Note: the PDK is modified. The flow below ran on IHP SG13G2 with a modified .lib file, in which the cells' delays, pin capacitances and power were randomly rescaled. The results are therefore not those of the original IHP SG13G2. The other PDK files (.lef, .gds, wire RC) are unchanged.

$ cat src/rtl/seg7_scan_driver.sv
// Multiplexed 7-segment driver for signed results: sequential double-dabble
// conversion behind a valid/ready handshake, leading-zero blanking and an error pattern.
module seg7_scan_driver #(
    parameter int DATA_W         = 10,
    parameter int MAG_DIGITS     = 3,
    parameter int SCAN_DIV       = 1000,
    parameter bit SEG_ACTIVE_LOW = 1'b1
) (
    input  logic                  clk,
    input  logic                  reset,
    input  logic                  in_valid,
    output logic                  in_ready,
    input  logic [DATA_W-1:0]     in_data,
    input  logic                  in_error,
    output logic [6:0]            seg,
    output logic [MAG_DIGITS:0]   digit_en,
    output logic                  busy
);

    localparam int POS   = MAG_DIGITS + 1;
    localparam int BCD_W = 4 * MAG_DIGITS;
    localparam int PRE_W = (SCAN_DIV > 1) ? $clog2(SCAN_DIV) : 1;
    localparam int IDX_W = $clog2(POS);
    localparam int CNT_W = $clog2(DATA_W + 1);

    localparam logic [6:0] SEG_BLANK = 7'b1111111;
    localparam logic [6:0] SEG_DASH  = 7'b1111110;

    typedef enum logic [1:0] {
        ST_IDLE = 2'd0,
        ST_CONV = 2'd1,
        ST_LOAD = 2'd2
    } state_t;

    state_t             state_r;
    logic [DATA_W-1:0]  mag_r;
    logic [BCD_W-1:0]   bcd_r;
    logic [CNT_W-1:0]   cnt_r;
    logic               sign_r;
    logic               err_r;
    logic [BCD_W-1:0]   disp_bcd_r;
    logic               disp_sign_r;
    logic               disp_err_r;
    logic [PRE_W-1:0]   pre_r;
    logic [IDX_W-1:0]   idx_r;
    logic [DATA_W-1:0]  mag_in_s;
    logic [6:0]         pat_s;

    // Active-low glyph for one decimal digit; non-decimal codes show blank.
    function automatic logic [6:0] digit_map(input logic [3:0] d);
        logic [6:0] g;
        case (d)
            4'd0:    g = 7'b0000001;
            4'd1:    g = 7'b1001111;
            4'd2:    g = 7'b0010010;
            4'd3:    g = 7'b0000110;
            4'd4:    g = 7'b1001100;
            4'd5:    g = 7'b0100100;
            4'd6:    g = 7'b0100000;
            4'd7:    g = 7'b0001111;
            4'd8:    g = 7'b0000000;
            4'd9:    g = 7'b0000100;
            default: g = SEG_BLANK;
        endcase
        return g;
    endfunction

    // One double-dabble step: correct nibbles >= 5, then shift in the next magnitude bit.
    function automatic logic [BCD_W-1:0] dabble_step(input logic [BCD_W-1:0] bcd,
                                                     input logic bit_in);
        logic [BCD_W-1:0] adj;
        adj = bcd;
        for (int i = 0; i < MAG_DIGITS; i++) begin
            if (adj[4*i +: 4] >= 4'd5) begin
                adj[4*i +: 4] = adj[4*i +: 4] + 4'd3;
            end else begin
                adj[4*i +: 4] = adj[4*i +: 4];
            end
        end
        return {adj[BCD_W-2:0], bit_in};
    endfunction

    // Active-low glyph for a scan position, including sign, error and zero blanking.
    function automatic logic [6:0] pos_glyph(input logic [BCD_W-1:0] bcd,
                                             input logic neg,
                                             input logic err,
                                             input logic [IDX_W-1:0] idx);
        logic [6:0] g;
        logic [3:0] d;
        logic       lead_zero;
        g         = SEG_BLANK;
        d         = 4'd0;
        lead_zero = 1'b1;
        for (int i = 0; i < MAG_DIGITS; i++) begin
            if (i == int'(idx)) begin
                d = bcd[4*i +: 4];
            end
            if (i >= int'(idx) && bcd[4*i +: 4] != 4'd0) begin
                lead_zero = 1'b0;
            end
        end
        if (err) begin
            g = SEG_DASH;
        end else if (idx == IDX_W'(MAG_DIGITS)) begin
            g = neg ? SEG_DASH : SEG_BLANK;
        end else if (lead_zero && idx != '0) begin
            g = SEG_BLANK;
        end else begin
            g = digit_map(d);
        end
        return g;
    endfunction

    function automatic logic [6:0] apply_pol(input logic [6:0] g);
        return SEG_ACTIVE_LOW ? g : ~g;
    endfunction

    // Absolute value; the most negative input maps to its exact unsigned magnitude.
    always_comb begin
        mag_in_s = in_data;
        if (in_data[DATA_W-1]) begin
            mag_in_s = (~in_data) + DATA_W'(1);
        end else begin
            mag_in_s = in_data;
        end
    end

    // Glyph for the currently indexed position from the stable display registers.
    always_comb begin
        pat_s = apply_pol(pos_glyph(disp_bcd_r, disp_sign_r, disp_err_r, idx_r));
    end

    // Handshake and conversion FSM; display registers change only in LOAD.
    always_ff @(posedge clk) begin
        if (!reset) begin
            state_r     <= ST_IDLE;
            in_ready    <= 1'b1;
            busy        <= 1'b0;
            mag_r       <= '0;
            bcd_r       <= '0;
            cnt_r       <= '0;
            sign_r      <= 1'b0;
            err_r       <= 1'b0;
            disp_bcd_r  <= '0;
            disp_sign_r <= 1'b0;
            disp_err_r  <= 1'b0;
        end else begin
            case (state_r)
                ST_IDLE: begin
                    if (in_valid && in_ready) begin
                        sign_r   <= in_data[DATA_W-1];
                        err_r    <= in_error;
                        mag_r    <= mag_in_s;
                        bcd_r    <= '0;
                        cnt_r    <= '0;
                        in_ready <= 1'b0;
                        busy     <= 1'b1;
                        state_r  <= ST_CONV;
                    end else begin
                        in_ready <= 1'b1;
                        busy     <= 1'b0;
                        state_r  <= ST_IDLE;
                    end
                end
                ST_CONV: begin
                    bcd_r <= dabble_step(bcd_r, mag_r[DATA_W-1]);
                    mag_r <= {mag_r[DATA_W-2:0], 1'b0};
                    if (cnt_r == CNT_W'(DATA_W - 1)) begin
                        cnt_r   <= '0;
                        state_r <= ST_LOAD;
                    end else begin
                        cnt_r   <= cnt_r + CNT_W'(1);
                        state_r <= ST_CONV;
                    end
                end
                ST_LOAD: begin
                    disp_bcd_r  <= bcd_r;
                    disp_sign_r <= sign_r;
                    disp_err_r  <= err_r;
                    in_ready    <= 1'b1;
                    busy        <= 1'b0;
                    state_r     <= ST_IDLE;
                end
                default: begin
                    in_ready <= 1'b1;
                    busy     <= 1'b0;
                    state_r  <= ST_IDLE;
                end
            endcase
        end
    end

    // Scan prescaler, position index and the registered pin outputs.
    always_ff @(posedge clk) begin
        if (!reset) begin
            pre_r    <= '0;
            idx_r    <= '0;
            digit_en <= {{MAG_DIGITS{1'b0}}, 1'b1};
            seg      <= apply_pol(SEG_BLANK);
        end else begin
            if (pre_r == PRE_W'(SCAN_DIV - 1)) begin
                pre_r <= '0;
                if (idx_r == IDX_W'(MAG_DIGITS)) begin
                    idx_r <= '0;
                end else begin
                    idx_r <= idx_r + IDX_W'(1);
                end
            end else begin
                pre_r <= pre_r + PRE_W'(1);
            end
            digit_en <= {{MAG_DIGITS{1'b0}}, 1'b1} << idx_r;
            seg      <= pat_s;
        end
    end

endmodule

$ cat config.mk
export PLATFORM = ihp-sg13g2
export DESIGN_NAME = seg7_scan_driver
export DESIGN_NICKNAME = d
export VERILOG_FILES = /design/src/rtl/seg7_scan_driver.sv
export SDC_FILE = /design/constraint.sdc
export NUM_CORES = 1
export LEC_CHECK = 0
export ABC_AREA = 1
export ABC_CLOCK_PERIOD_IN_PS = 1100
export BUFFER_PORTS_ARGS = -buffer_cell sg13g2_buf_1
export CAP_MARGIN = 15
export CORE_UTILIZATION = 53
export DETAILED_ROUTE_END_ITERATION = 7
export LIB_FILES = /design/modified/sg13g2_stdcell_typ_1p20V_25C.lib
export PLACE_DENSITY = 0.82
export SYNTH_ARGS = -nofsm -noshare
export SYNTH_HDL_FRONTEND = slang
export SYNTH_SLANG_ARGS = --single-unit
$ cat constraint.sdc
create_clock -name clk -period 1.1 [get_ports clk]
set_clock_uncertainty 0.1 [all_clocks]
set_input_delay 0.165 -clock clk [delete_from_list [all_inputs] [get_ports clk]]
set_output_delay 0.165 -clock clk [all_outputs]
set_load 0.05 [all_outputs]
$ cat ihp-sg13g2_excerpts/config.mk
# Some lines of ihp-sg13g2/config.mk
# The design's config.mk overrides what is set with ?=.
export DONT_USE_CELLS += \
sg13g2_lgcp_1 \
sg13g2_sighold \
sg13g2_slgcp_1 \
sg13g2_dfrbp_2
export MIN_ROUTING_LAYER    ?= Metal2
export MAX_ROUTING_LAYER    ?= Metal5
$ cat ihp-sg13g2_excerpts/tech.lef
# Some lines of ihp-sg13g2/lef/sg13g2_tech.lef
LAYER Metal2
  TYPE ROUTING ;
  DIRECTION VERTICAL ;
  PITCH 0.48 ;
  WIDTH 0.20 ;
END Metal2
LAYER Metal3
  TYPE ROUTING ;
  DIRECTION HORIZONTAL ;
  PITCH 0.42 ;
  WIDTH 0.20 ;
END Metal3
LAYER Metal4
  TYPE ROUTING ;
  DIRECTION VERTICAL ;
  PITCH 0.48 ;
  WIDTH 0.20 ;
END Metal4
LAYER Metal5
  TYPE ROUTING ;
  DIRECTION HORIZONTAL ;
  PITCH 0.42 ;
  WIDTH 0.20 ;
END Metal5
# Some lines of ihp-sg13g2/lef/sg13g2_stdcell.lef
SITE CoreSite
  CLASS CORE ;
  SIZE 0.48 BY 3.78 ;
END CoreSite
$ cat ihp-sg13g2_excerpts/setRC.tcl
# Some lines of ihp-sg13g2/setRC.tcl
# kohm/um and pF/um, for estimates until the routed wires are extracted.
set_layer_rc -layer Metal2 -resistance 2.53519E-03 -capacitance 1.69121E-04
set_layer_rc -layer Metal3 -resistance 1.54329E-03 -capacitance 1.82832E-04
set_layer_rc -layer Metal4 -resistance 6.31424E-04 -capacitance 1.66454E-04
set_layer_rc -layer Metal5 -resistance 6.84051E-04 -capacitance 8.57431E-05
set_wire_rc -signal -resistance 2.07259E-03 -capacitance 1.73072E-04
set_wire_rc -clock -resistance 2.48603E-03 -capacitance 1.44812E-04
$ cat ihp-sg13g2_excerpts/modified/cells.lib
/* modified .lib: these are not the original PDK's values */
/* An excerpt, not the whole library; the values are the modified ones that the flow read. It holds,
   for a selection of cell families, the type with the most instances after synthesis of run 1. It
   also covers part of the worst setup path after layout of run 1. Delay tables are given for some
   arcs of that path, cut to the rows and columns near its slews and loads. The other tables are
   samples, cut to their first index points. Other cells, attributes and tables are omitted. */
/* /design/modified/sg13g2_stdcell_typ_1p20V_25C.lib (modified) */
library (sg13g2_stdcell_typ_1p20V_25C) {
  delay_model : table_lookup;
  capacitive_load_unit (1,pf);
  leakage_power_unit : "1pW";
  time_unit : "1ns";
  voltage_unit : "1V";
  nom_voltage : 1.2;
  power_lut_template (POWER_7x7ds1) {
    variable_1 : input_transition_time;
    variable_2 : total_output_net_capacitance;
  }
  lu_table_template (TIMING_DELAY_7x7ds1) {
    variable_1 : input_net_transition;
    variable_2 : total_output_net_capacitance;
  }
  power_lut_template (passive_POWER_7x1ds1) {
    variable_1 : input_transition_time;
  }
  cell (sg13g2_a22oi_1) {
    area : 10.8486;
    cell_leakage_power : 66.6552;
    pin (Y) {
      direction : "output";
      function : "!((A1*A2)+(B1*B2))";
      timing () {
        related_pin : "A1";
        timing_sense : negative_unate;
        timing_type : combinational;
        cell_rise (TIMING_DELAY_7x7ds1) {
          index_1 ("0.0186, 0.0966");
          index_2 ("0.001, 0.0234, 0.039");
          values ( \
            "0.0578606, 0.198539, 0.295043", \
            "0.08777, 0.234176, 0.331079" \
          );
        }
      }
      internal_power () {
        related_pin : "B2";
        rise_power (POWER_7x7ds1) {
          index_1 ("0.0186, 0.0966");
          index_2 ("0.001, 0.0234, 0.039");
          values ( \
            "0.00242259, 0.00265135, 0.00264031", \
            "0.00217468, 0.00243967, 0.00249623" \
          );
        }
      }
    }
    pin (A1) {
      direction : "input";
      capacitance : 0.00297947;
    }
    pin (A2) {
      direction : "input";
      capacitance : 0.00297186;
    }
    pin (B1) {
      direction : "input";
      capacitance : 0.00291636;
    }
    pin (B2) {
      direction : "input";
      capacitance : 0.00289477;
    }
  }
  cell (sg13g2_and2_1) {
    area : 9.072;
    cell_leakage_power : 101.831;
    pin (X) {
      direction : "output";
      function : "(A*B)";
      timing () {
        related_pin : "A";
        timing_sense : positive_unate;
        timing_type : combinational;
        cell_rise (TIMING_DELAY_7x7ds1) {
          index_1 ("0.0186, 0.0966, 0.174");
          index_2 ("0.001, 0.0234");
          values ( \
            "0.0497231, 0.101311", \
            "0.0738654, 0.126184", \
            "0.0897082, 0.142646" \
          );
        }
      }
    }
    pin (A) {
      direction : "input";
      capacitance : 0.00335618;
    }
    pin (B) {
      direction : "input";
      capacitance : 0.00334768;
    }
  }
  cell (sg13g2_buf_1) {
    area : 7.2576;
    cell_leakage_power : 61.7775;
    pin (X) {
      direction : "output";
      function : "A";
      timing () {
        related_pin : "A";
        timing_sense : positive_unate;
        timing_type : combinational;
        cell_rise (TIMING_DELAY_7x7ds1) {
          index_1 ("0.0186, 0.0966");
          index_2 ("0.001, 0.0234, 0.039");
          values ( \
            "0.0626231, 0.145297, 0.200203", \
            "0.104548, 0.188027, 0.243023" \
          );
        }
      }
    }
    pin (A) {
      direction : "input";
      capacitance : 0.00291977;
    }
  }
  cell (sg13g2_dfrbpq_1) {
    area : 48.9888;
    cell_leakage_power : 275.679;
    pin (Q) {
      direction : "output";
      function : "IQ";
    }
    pin (CLK) {
      direction : "input";
      capacitance : 0.00335131;
      internal_power () {
        rise_power (passive_POWER_7x1ds1) {
          index_1 ("0.0186, 0.0966, 0.174");
          values ( \
            "0.012041, 0.0116199, 0.0116487" \
          );
        }
      }
    }
    pin (D) {
      direction : "input";
      capacitance : 0.00171774;
    }
    pin (RESET_B) {
      direction : "input";
      capacitance : 0.00615486;
    }
    ff (IQ,IQN) {
      clear : "RESET_B'";
      clocked_on : "CLK";
      next_state : "D";
    }
  }
  cell (sg13g2_dfrbpq_2) {
    area : 50.8032;
    pin (Q) {
      direction : "output";
      function : "IQ";
      timing () {
        related_pin : "CLK";
        timing_sense : non_unate;
        timing_type : rising_edge;
        cell_rise (TIMING_DELAY_7x7ds1) {
          index_1 ("0.0186, 0.0966, 0.174");
          index_2 ("0.0468, 0.078");
          values ( \
            "0.229675, 0.271492", \
            "0.265714, 0.307499", \
            "0.290358, 0.332103" \
          );
        }
      }
    }
    pin (CLK) {
      direction : "input";
      capacitance : 0.00336266;
    }
    pin (D) {
      direction : "input";
      capacitance : 0.00172217;
    }
    pin (RESET_B) {
      direction : "input";
      capacitance : 0.00620817;
    }
    ff (IQ,IQN) {
      clear : "RESET_B'";
      clocked_on : "CLK";
      next_state : "D";
    }
  }
  cell (sg13g2_inv_1) {
    area : 5.4432;
    cell_leakage_power : 31.5016;
    pin (Y) {
      direction : "output";
      function : "!(A)";
    }
    pin (A) {
      direction : "input";
      capacitance : 0.00243733;
    }
  }
  cell (sg13g2_inv_2) {
    area : 7.2576;
    pin (Y) {
      direction : "output";
      function : "!(A)";
      timing () {
        related_pin : "A";
        timing_sense : negative_unate;
        timing_type : combinational;
        cell_rise (TIMING_DELAY_7x7ds1) {
          index_1 ("0.0186, 0.0966");
          index_2 ("0.001, 0.0468");
          values ( \
            "0.01967, 0.0927323", \
            "0.0370299, 0.139388" \
          );
        }
      }
    }
    pin (A) {
      direction : "input";
      capacitance : 0.00482365;
    }
  }
  cell (sg13g2_inv_8) {
    area : 18.144;
    pin (Y) {
      direction : "output";
      function : "!(A)";
      timing () {
        related_pin : "A";
        timing_sense : negative_unate;
        timing_type : combinational;
        cell_fall (TIMING_DELAY_7x7ds1) {
          index_1 ("0.0966, 0.174, 0.3294");
          index_2 ("0.001, 0.1872");
          values ( \
            "0.0341933, 0.129675", \
            "0.0425917, 0.167015", \
            "0.0530437, 0.222873" \
          );
        }
      }
    }
    pin (A) {
      direction : "input";
      capacitance : 0.0190831;
    }
  }
  cell (sg13g2_nand2_1) {
    area : 7.2576;
    cell_leakage_power : 72.3086;
    pin (Y) {
      direction : "output";
      function : "!(A*B)";
      timing () {
        related_pin : "B";
        timing_sense : negative_unate;
        timing_type : combinational;
        cell_rise (TIMING_DELAY_7x7ds1) {
          index_1 ("0.0966, 0.174");
          index_2 ("0.001, 0.0234, 0.039");
          values ( \
            "0.058505, 0.14949, 0.199375", \
            "0.0738504, 0.188272, 0.243547" \
          );
        }
      }
    }
    pin (A) {
      direction : "input";
      capacitance : 0.00291479;
    }
    pin (B) {
      direction : "input";
      capacitance : 0.0030079;
    }
  }
  cell (sg13g2_nand2_2) {
    area : 10.8864;
    pin (Y) {
      direction : "output";
      function : "!(A*B)";
      timing () {
        related_pin : "A";
        timing_sense : negative_unate;
        timing_type : combinational;
        cell_fall (TIMING_DELAY_7x7ds1) {
          index_1 ("0.0966, 0.174");
          index_2 ("0.001, 0.0468, 0.078");
          values ( \
            "0.0545039, 0.190271, 0.265654", \
            "0.0677145, 0.230544, 0.310551" \
          );
        }
      }
    }
    pin (A) {
      direction : "input";
      capacitance : 0.00564754;
    }
    pin (B) {
      direction : "input";
      capacitance : 0.00577026;
    }
  }
  cell (sg13g2_nand3_1) {
    area : 9.072;
    pin (Y) {
      direction : "output";
      function : "!(A*B*C)";
      timing () {
        related_pin : "A";
        timing_sense : negative_unate;
        timing_type : combinational;
        cell_rise (TIMING_DELAY_7x7ds1) {
          index_1 ("0.0186, 0.0966, 0.174");
          index_2 ("0.001, 0.0234");
          values ( \
            "0.0286928, 0.100114", \
            "0.0552095, 0.148252", \
            "0.0683676, 0.186506" \
          );
        }
      }
    }
    pin (A) {
      direction : "input";
      capacitance : 0.00290857;
    }
    pin (B) {
      direction : "input";
      capacitance : 0.00303958;
    }
    pin (C) {
      direction : "input";
      capacitance : 0.00300896;
    }
  }
  cell (sg13g2_nor2_1) {
    area : 7.2576;
    cell_leakage_power : 65.5096;
    pin (Y) {
      direction : "output";
      function : "!(A+B)";
      internal_power () {
        related_pin : "B";
        rise_power (POWER_7x7ds1) {
          index_1 ("0.0186, 0.0966");
          index_2 ("0.001, 0.0234");
          values ( \
            "0.00313466, 0.00372097", \
            "0.0030176, 0.00336552" \
          );
        }
      }
    }
    pin (A) {
      direction : "input";
      capacitance : 0.0026758;
    }
    pin (B) {
      direction : "input";
      capacitance : 0.00256877;
    }
  }
  cell (sg13g2_nor2_2) {
    area : 10.8864;
    pin (Y) {
      direction : "output";
      function : "!(A+B)";
      timing () {
        related_pin : "B";
        timing_sense : negative_unate;
        timing_type : combinational;
        cell_rise (TIMING_DELAY_7x7ds1) {
          index_1 ("0.0186, 0.0966");
          index_2 ("0.001, 0.0234, 0.039");
          values ( \
            "0.0298185, 0.0953445, 0.139176", \
            "0.0495215, 0.127912, 0.172728" \
          );
        }
      }
    }
    pin (A) {
      direction : "input";
      capacitance : 0.00510692;
    }
    pin (B) {
      direction : "input";
      capacitance : 0.0049318;
    }
  }
  cell (sg13g2_o21ai_1) {
    area : 9.072;
    cell_leakage_power : 112.71;
    pin (Y) {
      direction : "output";
      function : "!((A1+A2)*B1)";
      timing () {
        related_pin : "A1";
        timing_sense : negative_unate;
        timing_type : combinational;
        cell_rise (TIMING_DELAY_7x7ds1) {
          index_1 ("0.0186, 0.0966, 0.174");
          index_2 ("0.001, 0.0234");
          values ( \
            "0.090236, 0.301896", \
            "0.12872, 0.345643", \
            "0.153743, 0.383083" \
          );
        }
      }
    }
    pin (A1) {
      direction : "input";
      capacitance : 0.00441673;
    }
    pin (A2) {
      direction : "input";
      capacitance : 0.00437619;
    }
    pin (B1) {
      direction : "input";
      capacitance : 0.00420462;
    }
  }
  cell (sg13g2_tiehi) {
    area : 7.2576;
    cell_leakage_power : 32.517;
    pin (L_HI) {
      direction : "output";
      function : "1";
    }
  }
  cell (sg13g2_xnor2_1) {
    area : 14.5152;
    cell_leakage_power : 114.913;
    pin (Y) {
      direction : "output";
      function : "!(A^B)";
      timing () {
        related_pin : "A";
        timing_sense : non_unate;
        timing_type : combinational;
        cell_rise (TIMING_DELAY_7x7ds1) {
          index_1 ("0.0186, 0.0966");
          index_2 ("0.001, 0.0234");
          values ( \
            "0.0571159, 0.195736", \
            "0.0860347, 0.229512" \
          );
        }
      }
    }
    pin (A) {
      direction : "input";
      capacitance : 0.00725211;
    }
    pin (B) {
      direction : "input";
      capacitance : 0.00656392;
    }
  }
}
# results with the modified .lib
== Use of the excerpt's cells after synthesis of run 1 ==
Instances and area
  nor2_1: count 97, area of all instances 704.0 sq um
  dfrbpq_1: count 69, area of all instances 3380.2 sq um
  inv_1: count 43, area of all instances 234.1 sq um
  nand2_1: count 28, area of all instances 203.2 sq um
  a22oi_1: count 25, area of all instances 271.2 sq um
  and2_1: count 10, area of all instances 90.7 sq um
  buf_1: count 9, area of all instances 65.3 sq um
  nand3_1: count 7, area of all instances 63.5 sq um
  xnor2_1: count 6, area of all instances 87.1 sq um
  nor2_2: count 6, area of all instances 65.3 sq um
  o21ai_1: count 5, area of all instances 45.4 sq um
  nand2_2: count 4, area of all instances 43.5 sq um
  inv_2: count 2, area of all instances 14.5 sq um
  inv_8: count 1, area of all instances 18.1 sq um
  tiehi: count 1, area of all instances 7.3 sq um
  other types (13): count 93, area of all instances 907.2 sq um
  total: count 406, area of all instances 6200.7 sq um

== Worst setup path after layout of run 1, arc by arc ==
With extracted wires. A load is pins plus wire; the timer also models wire resistance, so a delay can differ from the table's value at that load.
Launch
  path type: reg-to-reg
  clock arrival at the launching flip-flop: 0.4817 ns
Arc by arc
  dfrbpq_2: pins CLK->Q, edge in and out rise->rise, wire delay to the input 0.0000 ns, input slew 0.0469 ns, fanout 7, output load 0.0512 pF, arc delay 0.2479 ns, output arrival 0.7295 ns
  inv_8: pins A->Y, edge in and out rise->fall, wire delay to the input 0.0012 ns, input slew 0.1065 ns, fanout 2, output load 0.0087 pF, arc delay 0.0394 ns, output arrival 0.7701 ns
  nor2_2: pins B->Y, edge in and out fall->rise, wire delay to the input 0.0001 ns, input slew 0.0260 ns, fanout 4, output load 0.0218 pF, arc delay 0.0937 ns, output arrival 0.8639 ns
  nand2_2: pins A->Y, edge in and out rise->fall, wire delay to the input 0.0000 ns, input slew 0.1025 ns, fanout 1, output load 0.0088 pF, arc delay 0.0788 ns, output arrival 0.9428 ns
  nand3_1: pins A->Y, edge in and out fall->rise, wire delay to the input 0.0002 ns, input slew 0.0571 ns, fanout 4, output load 0.0175 pF, arc delay 0.1020 ns, output arrival 1.0449 ns
  nand2_1: pins A->Y, edge in and out rise->fall, wire delay to the input 0.0002 ns, input slew 0.1005 ns, fanout 1, output load 0.0073 pF, arc delay 0.0958 ns, output arrival 1.1409 ns
  inv_2: pins A->Y, edge in and out fall->rise, wire delay to the input 0.0001 ns, input slew 0.0721 ns, fanout 2, output load 0.0091 pF, arc delay 0.0481 ns, output arrival 1.1891 ns
  nand3_1: pins A->Y, edge in and out rise->fall, wire delay to the input 0.0001 ns, input slew 0.0379 ns, fanout 2, output load 0.0089 pF, arc delay 0.1114 ns, output arrival 1.3007 ns
  nand2_1: pins B->Y, edge in and out fall->rise, wire delay to the input 0.0001 ns, input slew 0.1107 ns, fanout 1, output load 0.0040 pF, arc delay 0.0741 ns, output arrival 1.3749 ns
  nand2_1: pins A->Y, edge in and out rise->fall, wire delay to the input 0.0000 ns, input slew 0.0525 ns, fanout 1, output load 0.0035 pF, arc delay 0.0576 ns, output arrival 1.4326 ns
  nand2_1: pins A->Y, edge in and out fall->rise, wire delay to the input 0.0000 ns, input slew 0.0422 ns, fanout 1, output load 0.0024 pF, arc delay 0.0375 ns, output arrival 1.4701 ns
At the end point
  arrival time: 1.4701 ns
  data required time: 1.3689 ns
  setup slack: -0.1012 ns

# results with the modified .lib
==> metrics.txt, run 1 <==
clk sinks 69; CTS root buf buf_4; Worst Setup Start Kind flop; average size of a mapped cell 15.3 um2; 1st-iter DRT viols 231; routability cong. 0.511; DR vias/cell 5.24; LEAKAGE 143 nW; Hold Crit Class input pin to flop; Ys Warns 1; # IOs 27; TritonCTS buffer count 17; Syn Inst Count 406; Worst EP required 1.37 ns; final hold violations 0; share of cells above drive strength 1 19.6%; global-route wire length before repair 17500 um; P per Cell Area 753 nW/um2; Worst Path Max Fanout 7; Core ar. 11400 um2; Post-synth top cells nor2_1, dfrbpq_1, inv_1; DRT Wirelength 10800 um; post-synth top area cell dfrbpq_1; vias in the first global route 3052; largest net degree at the start of global routing 17; final worst slack -0.101 ns; initial antenna violation count 0; max-fanout violation count 1; pre-CTS worst setup slack -0.152 ns; number of buffers inserted by port buffering 26; TritonCTS clock tree built; Max Freq 0.833 GHz; ys flop type dfrbpq_1; Netlist cell types 28; failing checks fanout limit, setup timing; max-cap viol count 0; full die area 20500 um2; Power, Total 6.34 mW; top cell type's share of synthesized area 54.5%; max_slew headroom 88.4%; WS Path Type flop to flop; Metal4 Wirelength 435 um; fin crit share 109%; Tmin final 1.20 ns; clock network latency to the later pin of the worst-skew pair 0.48 ns; Die H 143 um; DRC errors left 0; Seq cells post-synth 69; clock transition at the registers of the reported paths 0.05 ns; Detail Route Antenna Nets 0; Max H-tree Level 4; total number of vias 3124; Max Slew Vio Count 0; outcome finished, violations left; FP Rows 28; TNS Setup -0.450 ns; RSZ-0062 raised after global routing true; GR Overflow Total 0; largest cells by area after synthesis dfrbpq_1, nor2_1, nor3_1; Die Width 143 um; Crit. End Element flop; maximum VDD drop 9100 uV; HPWL after DPL 7570 um; Metal2 wire length 6320 um; Initial Util 54.5%; num tapcells 0; Final Setup Violations 18; mapped cell area 6200 um2; global router's overall resource usage 7.50%; most common cell in the netlist nor2_1; Least-Margin Pin Slew 0.291 ns; sequential area share after synthesis 54.5%; routed wl Metal3 4000 um; antenna diode count 0; Pre-antenna DRT Iters 4; Clock Path Buffers 2; WL/cell 18.0 um; Final nets 597; Area Overhead vs Synth 35.8%; crit path DAT 1.47 ns
==> placed cells by master (no fill, tap or decap), types with 2 or more instances in the layout <==
cell           count
nand2_2            5
xor2_1             5
nand2b_1           4
tiehi             69
buf_8             33
nand3_1            7
buf_1             57
nor3_2             2
and2_1            10
buf_2             24
nor2_2            16
nand4_1            3
nor4_1             3
o21ai_1            5
nor2b_1            6
dlygate4sd3_1     14
nor3_1            35
nand2_1           27
xnor2_1            6
a21oi_2            3
nor2b_2            4
a21oi_1           22
inv_1             43
nor2_1            87
inv_2              2
inv_4              5
dfrbpq_2          19
dfrbpq_1          50
a22oi_1           25
==> area by class of cell <==
type | count | area, um2
Tie cell | 69 | 501
Inverter | 47 | 299
Sequential cell | 69 | 3410
Fill cell | 484 | 2960
Multi-Input combinational cell | 278 | 2530
Clock buffer | 28 | 492
Clock inverter | 4 | 21.8
Timing Repair Buffer | 101 | 1160
==> where the power goes <==
group          total (mW)  switching, mW  internal (mW)
logic               0.456          0.249          0.206
clock network        2.10          0.819           1.28
registers            3.79         0.0297           3.76
total                6.34           1.10           5.25
==> through the flow <==
stage          instance area (um2)  util, %  hold WS (ns)  std cells
2_1_floorplan                 6700        -         0.135        474
3_3_place_gp                  7220     63.4         0.179        540
3_5_place_dp                  7220     63.4         0.192        540
4_1_cts                       8200     72.0       -0.0106        589
5_1_grt                       8420     74.0        0.0415        596
6_report                      8420     74.0        0.0264        596
==> per-layer routing <==
metal	vias to the layer above	track usage (%)	part of all wire, %
Metal1	1685	-	-
Metal5	-	0	0
Metal3	85	10.0	37
Metal4	0	0.0681	4.0
Metal2	1354	21.2	59
==> worst paths after layout <==
check	startpoint	cells past startpoint	slack, ns	endpoint
worst max-delay path	idx_r[1]	10	-0.10	seg[0]
worst min-delay path	in_data[4]	6	0.03	mag_r[9]
worst max register to register	idx_r[1]	10	-0.10	seg[0]
worst min register to register	disp_sign_r	2	0.20	disp_sign_r
==> worst max-delay path, cell delays in order (launching register included) <==
cell and delay (ns):
dfrbpq_2 0.25, inv_8 0.04, nor2_2 0.09, nand2_2 0.08, nand3_1 0.10, nand2_1 0.10
inv_2 0.05, nand3_1 0.11, nand2_1 0.07, nand2_1 0.06, nand2_1 0.04
==> state kept, by name, summed over array words and instances (netlist names) <==
name / cells
disp_sign_r: 1
digit_en: 4
disp_bcd_r: 12
disp_err_r: 1
busy: 1
state_r: 2
in_ready: 1
sign_r: 1
mag_r: 10
err_r: 1
pre_r: 10
bcd_r: 12
seg: 7
idx_r: 2
cnt_r: 4
==> repair_timing <==
action,4_1_cts,5_1_grt
setup buffers,3,8
setup endpoints to repair,51,55
gates resized for setup,50,50
pin swaps,6,10
hold buffers,14,0
endpoints found under the hold margin,14,0
==> kinds of logic (layout without fill, tap and decap cells) <==
kind of cell	after synthesis	in the layout	synth area share, %
AOI/OAI and AO/OA	55	55	8.76
xor gates and xnor gates	11	11	2.57
buffers and inverters	58	180	5.82
DFF	69	69	54.5
other	1	69	0.117
and+or+nand+nor	212	212	28.2
(Power assumes the default switching activity.)
==> run 2: changes to the inputs <==
--- a/config.mk
+++ b/config.mk
@@ -11,6 +11,7 @@
 export CAP_MARGIN = 15
 export CORE_UTILIZATION = 53
 export DETAILED_ROUTE_END_ITERATION = 7
+export HOLD_SLACK_MARGIN = 0.03
 export LIB_FILES = /design/modified/sg13g2_stdcell_typ_1p20V_25C.lib
 export PLACE_DENSITY = 0.82
 export SYNTH_ARGS = -nofsm -noshare
# results with the modified .lib
==> metrics.txt, run 2 (synthesis gave the netlist of run 1 again) <==
clock transition at the registers of the reported paths 0.05 ns; number of buffers inserted by port buffering 26; Placed Cells 540; DRT Wirelength 10900 um; share of cells above drive strength 1 20.0%; WS Path Type flop to flop; Die Width 143 um; design area 8460 um2; maximum VDD drop 5550 uV; clock network latency to the later pin of the worst-skew pair 0.49 ns; Max H-tree Level 4; GR Overflow Total 0; clk sinks 69; r2r endpoint seg[0]; Hold Crit Endpoint mag_r[9]; TritonCTS buffer count 17; worst min-delay path startpoint in_data[0]; total number of vias 3157; failing checks fanout limit, setup timing; Hold Crit Class input pin to flop; max-fanout violation count 1; Worst R2R Path Depth 10; HPWL after DPL 7570 um; Clock Path Buffers 2; crit path DAT 1.47 ns; max-cap viol count 0; Final nets 600; LEAKAGE 141 nW; RSZ-0062 raised after global routing true; DR vias/cell 5.27; WL/cell 18.3 um; routability cong. 0.511; num tapcells 0; largest net degree at the start of global routing 17; full die area 20500 um2; global-route wire length before repair 17500 um; post-layout util 74.4%; Initial Util 54.5%; final hold violations 0; non-filler cells, final 599; CTS Hold Bufs 14; 1st-iter DRT viols 208; Core ar. 11400 um2; DRC errors left 0; vias in the first global route 3093; most frequent cells in the layout nor2_1, tiehi, buf_1; hold slack 0.0139 ns; antenna diode count 0; Final Setup Violations 19; Area Overhead vs Synth 36.5%; pre-CTS worst setup slack -0.152 ns; Tmin final 1.20 ns; final worst slack -0.0996 ns; Worst EP required 1.37 ns; max_slew headroom 88.3%; Placed Area 7220 um2; hold depth 6; Die H 143 um; Worst Path Max Fanout 7; Pre-antenna DRT Iters 4; global router's overall resource usage 7.48%; initial antenna violation count 0; reg2reg start idx_r[1]; Max Slew Vio Count 0; TNS Setup -0.473 ns; leading cell type in the layout, fill and taps excluded nor2_1; Power, Total 6.35 mW; TritonCTS clock tree built; Detail Route Antenna Nets 0; Largest regs bcd_r: 12 flops, disp_bcd_r: 12 flops; fin crit share 109%; Worst R2R Setup Slack -0.1 ns; outcome finished, violations left; CTS root buf buf_4; FP Rows 28; P per Cell Area 751 nW/um2; Max Freq 0.834 GHz; Crit. End Element flop; # IOs 27; Least-Margin Pin Slew 0.293 ns; Worst Setup Start Kind flop
-- run 2: routing by layer --
metal | GRT usage (%) | wire, um | up-vias
Metal1 | - | - | 1688
Metal2 | 20.8 | 6400 | 1386
Metal3 | 10.1 | 4050 | 83
Metal4 | 0.295 | 489 | 0
Metal5 | 0 | 0 | -
-- run 2: what timing repair did --
item	CTS	global route
setup endpoints to repair	51	65
cloned	0	0
pin swaps	6	12
resized for setup	50	55
setup buffers	3	11
endpoints found under the hold margin	15	1
-- run 2: worst max-delay path by stage --
stage,from,end,depth (start not counted)
2_1_floorplan,in_ready,mag_r[5],5
3_3_place_gp,idx_r[1],seg[0],9
3_5_place_dp,in_data[3],mag_r[8],8
4_1_cts,idx_r[1],seg[0],8
5_1_grt,idx_r[1],seg[0],10
6_report,idx_r[1],seg[0],10
-- run 2: power breakdown --
group | switching, mW | internal, mW
Clock | 0.825 | 1.28
Sequential | 0.0294 | 3.76
Combinational | 0.251 | 0.208
Total | 1.10 | 5.25
-- run 2: layout make-up --
type	instances	area, um2
sequential	69	3410
fill	484	2920
multi-input combinational	278	2540
timing repair buffer	104	1200
tie	69	501
clock buffer	28	492
inverter	47	299
clock inverter	4	21.8
-- run 2: critical path, cell delays in order, from the launching register on --
cell	delay (ns)
dfrbpq_2	0.25
inv_8	0.04
nor2_2	0.09
nand2_2	0.08
nand3_1	0.10
nand2_1	0.10
inv_2	0.05
nand3_1	0.11
nand2_1	0.07
nand2_1	0.06
nand2_1	0.04
==> run 3: changes to the inputs <==
--- a/config.mk
+++ b/config.mk
@@ -11,9 +11,11 @@
 export CAP_MARGIN = 15
 export CORE_UTILIZATION = 53
 export DETAILED_ROUTE_END_ITERATION = 7
+export GPL_TIMING_DRIVEN = 0
 export HOLD_SLACK_MARGIN = 0.03
 export LIB_FILES = /design/modified/sg13g2_stdcell_typ_1p20V_25C.lib
 export PLACE_DENSITY = 0.82
+export SETUP_SLACK_MARGIN = 0.05
 export SYNTH_ARGS = -nofsm -noshare
 export SYNTH_HDL_FRONTEND = slang
 export SYNTH_SLANG_ARGS = --single-unit
# results with the modified .lib
==> metrics.txt, run 3 (synthesis gave the netlist of run 1 again) <==
design area 8910 um2; crit path launch idx_r[0]; Largest regs bcd_r: 12 flops, disp_bcd_r: 12 flops; Max Slew Vio Count 0; initial antenna violation count 0; Die Width 143 um; HPWL after DPL 7810 um; global-route wire length before repair 20000 um; reg2reg start idx_r[0]; number of buffers inserted by port buffering 26; Detail Route Antenna Nets 0; fin crit share 114%; Switching Share 18.3%; GR Overflow Total 0; Initial Util 54.5%; 1st-iter DRT viols 242; Worst R2R Path Depth 7; DR vias/cell 5.62; largest net degree at the start of global routing 17; Worst Path Max Fanout 7; WL/cell 22.3 um; WS Path Type flop to flop; r2r endpoint seg[3]; DRC errors left 0; num tapcells 0; FP Rows 28; hold slack -0.0550 ns; max_slew headroom 88.4%; max-cap viol count 0; crit path DAT 1.51 ns; clock network latency to the later pin of the worst-skew pair 0.49 ns; TritonCTS buffer count 17; routability cong. 0.500; Final Setup Violations 31; final hold violations 1; Final nets 590; failing checks hold timing, fanout limit, setup timing; LEAKAGE 136 nW; antenna diode count 0; CP endpoint seg[3]; Placed Area 6990 um2; Pint 5.39 mW; RSZ-0062 raised after global routing true; TritonCTS clock tree built; Clock Path Buffers 2; DRT Wirelength 13100 um; fill count 441; Worst EP required 1.36 ns; Pre-antenna DRT Iters 5; share of cells above drive strength 1 24.0%; Core ar. 11400 um2; Worst R2R Setup Slack -0.15 ns; Max H-tree Level 4; CTS root buf buf_4; max-fanout violation count 1; clk sinks 69; P per Cell Area 740 nW/um2; Tmin final 1.25 ns; Die H 143 um; # IOs 27; leading cell type in the layout, fill and taps excluded nor2_1; CTS Hold Bufs 16; Least-Margin Pin Slew 0.291 ns; Hold Crit Class input pin to flop; Max Freq 0.800 GHz; Reg area 3410 um2; most frequent cells in the layout nor2_1, tiehi, dfrbpq_1; Crit. End Element flop; global router's overall resource usage 8.69%; clock transition at the registers of the reported paths 0.05 ns; full die area 20500 um2; switching power 1.21 mW; area occupied by multi-input gates 2620 um2; total number of vias 3302; maximum VDD drop 13700 uV; sequential share of power 57.5%; clock share of power 32.3%; Combinational Power Share 10.2%; Worst Setup Start Kind flop; Area Overhead vs Synth 43.7%; outcome finished, violations left; final worst slack -0.150 ns; vias in the first global route 3200
run 3: cell count changes in the layout (fill, tap and decap cells not counted), sizes merged:
| cell | change |
|---|---|
| inv | -1 |
| dlygate4sd3 | +2 |
| buf | -12 |
run 3: layout make-up:
cell class | count | area share (%)
tie | 69 | 5.62
inverter | 47 | 3.58
sequential | 69 | 38.3
timing repair buffer | 84 | 15.1
multi-input combinational | 278 | 29.4
buffer | 10 | 2.30
clock inverter | 3 | 0.183
clock buffer | 28 | 5.52
run 3: worst max-delay path, stage by stage (launching register included):
cell and delay (ns):
dfrbpq_2 0.23, inv_8 0.05, nor2_2 0.05, nand2_2 0.04, nand3_1 0.20, nor2_2 0.15
xor2_1 0.18, nand3_1 0.13
run 3: timing repair:
item	in CTS	in global routing
pin swaps	21	20
endpoints found under the setup margin	70	68
setup buffers	17	12
hold endpoints to repair	20	1
gates resized for setup	118	29
run 3: layer usage:
| layer | routed length [um] | GRT usage, % |
|---|---|---|
| Metal5 | 0 | 0 |
| Metal4 | 920 | 0.136 |
| Metal3 | 4700 | 11.3 |
| Metal2 | 7480 | 24.9 |
run 3: worst min path at each step:
stage                        start    endpoint  slack, ns  cells after the start
after floorplan           pre_r[0]    pre_r[0]       0.13                      1
after global placement    pre_r[0]    pre_r[0]       0.14                      1
after detailed placement  pre_r[0]    pre_r[0]       0.17                      1
after CTS                 in_valid        busy      -0.05                      4
after global routing      in_valid  state_r[0]      -0.07                      4
final                     in_valid  state_r[0]      -0.06                      4
run 3: stage by stage:
step	cells	power (mW)	setup TNS, ns	utilization (%)	worst slack [ns]
floorplan	474	4.05	0	-	0.0148
global placement	500	4.13	-5.54	60.6	-0.327
detailed placement	513	4.16	-14.58	61.4	-0.537
CTS	576	6.53	-0.692	75.7	-0.111
global route	588	6.78	-4.10	78.3	-0.230
finish	588	6.59	-1.59	78.3	-0.150
run 3: power groups by stage:
stage / combinational [mW] / clock (mW) / sequential (mW)
floorplan: 0.198 / 0 / 3.85
global placement: 0.299 / 0 / 3.83
detailed placement: 0.326 / 0 / 3.83
CTS: 0.580 / 2.16 / 3.79
global route: 0.715 / 2.28 / 3.79
finish: 0.671 / 2.13 / 3.80
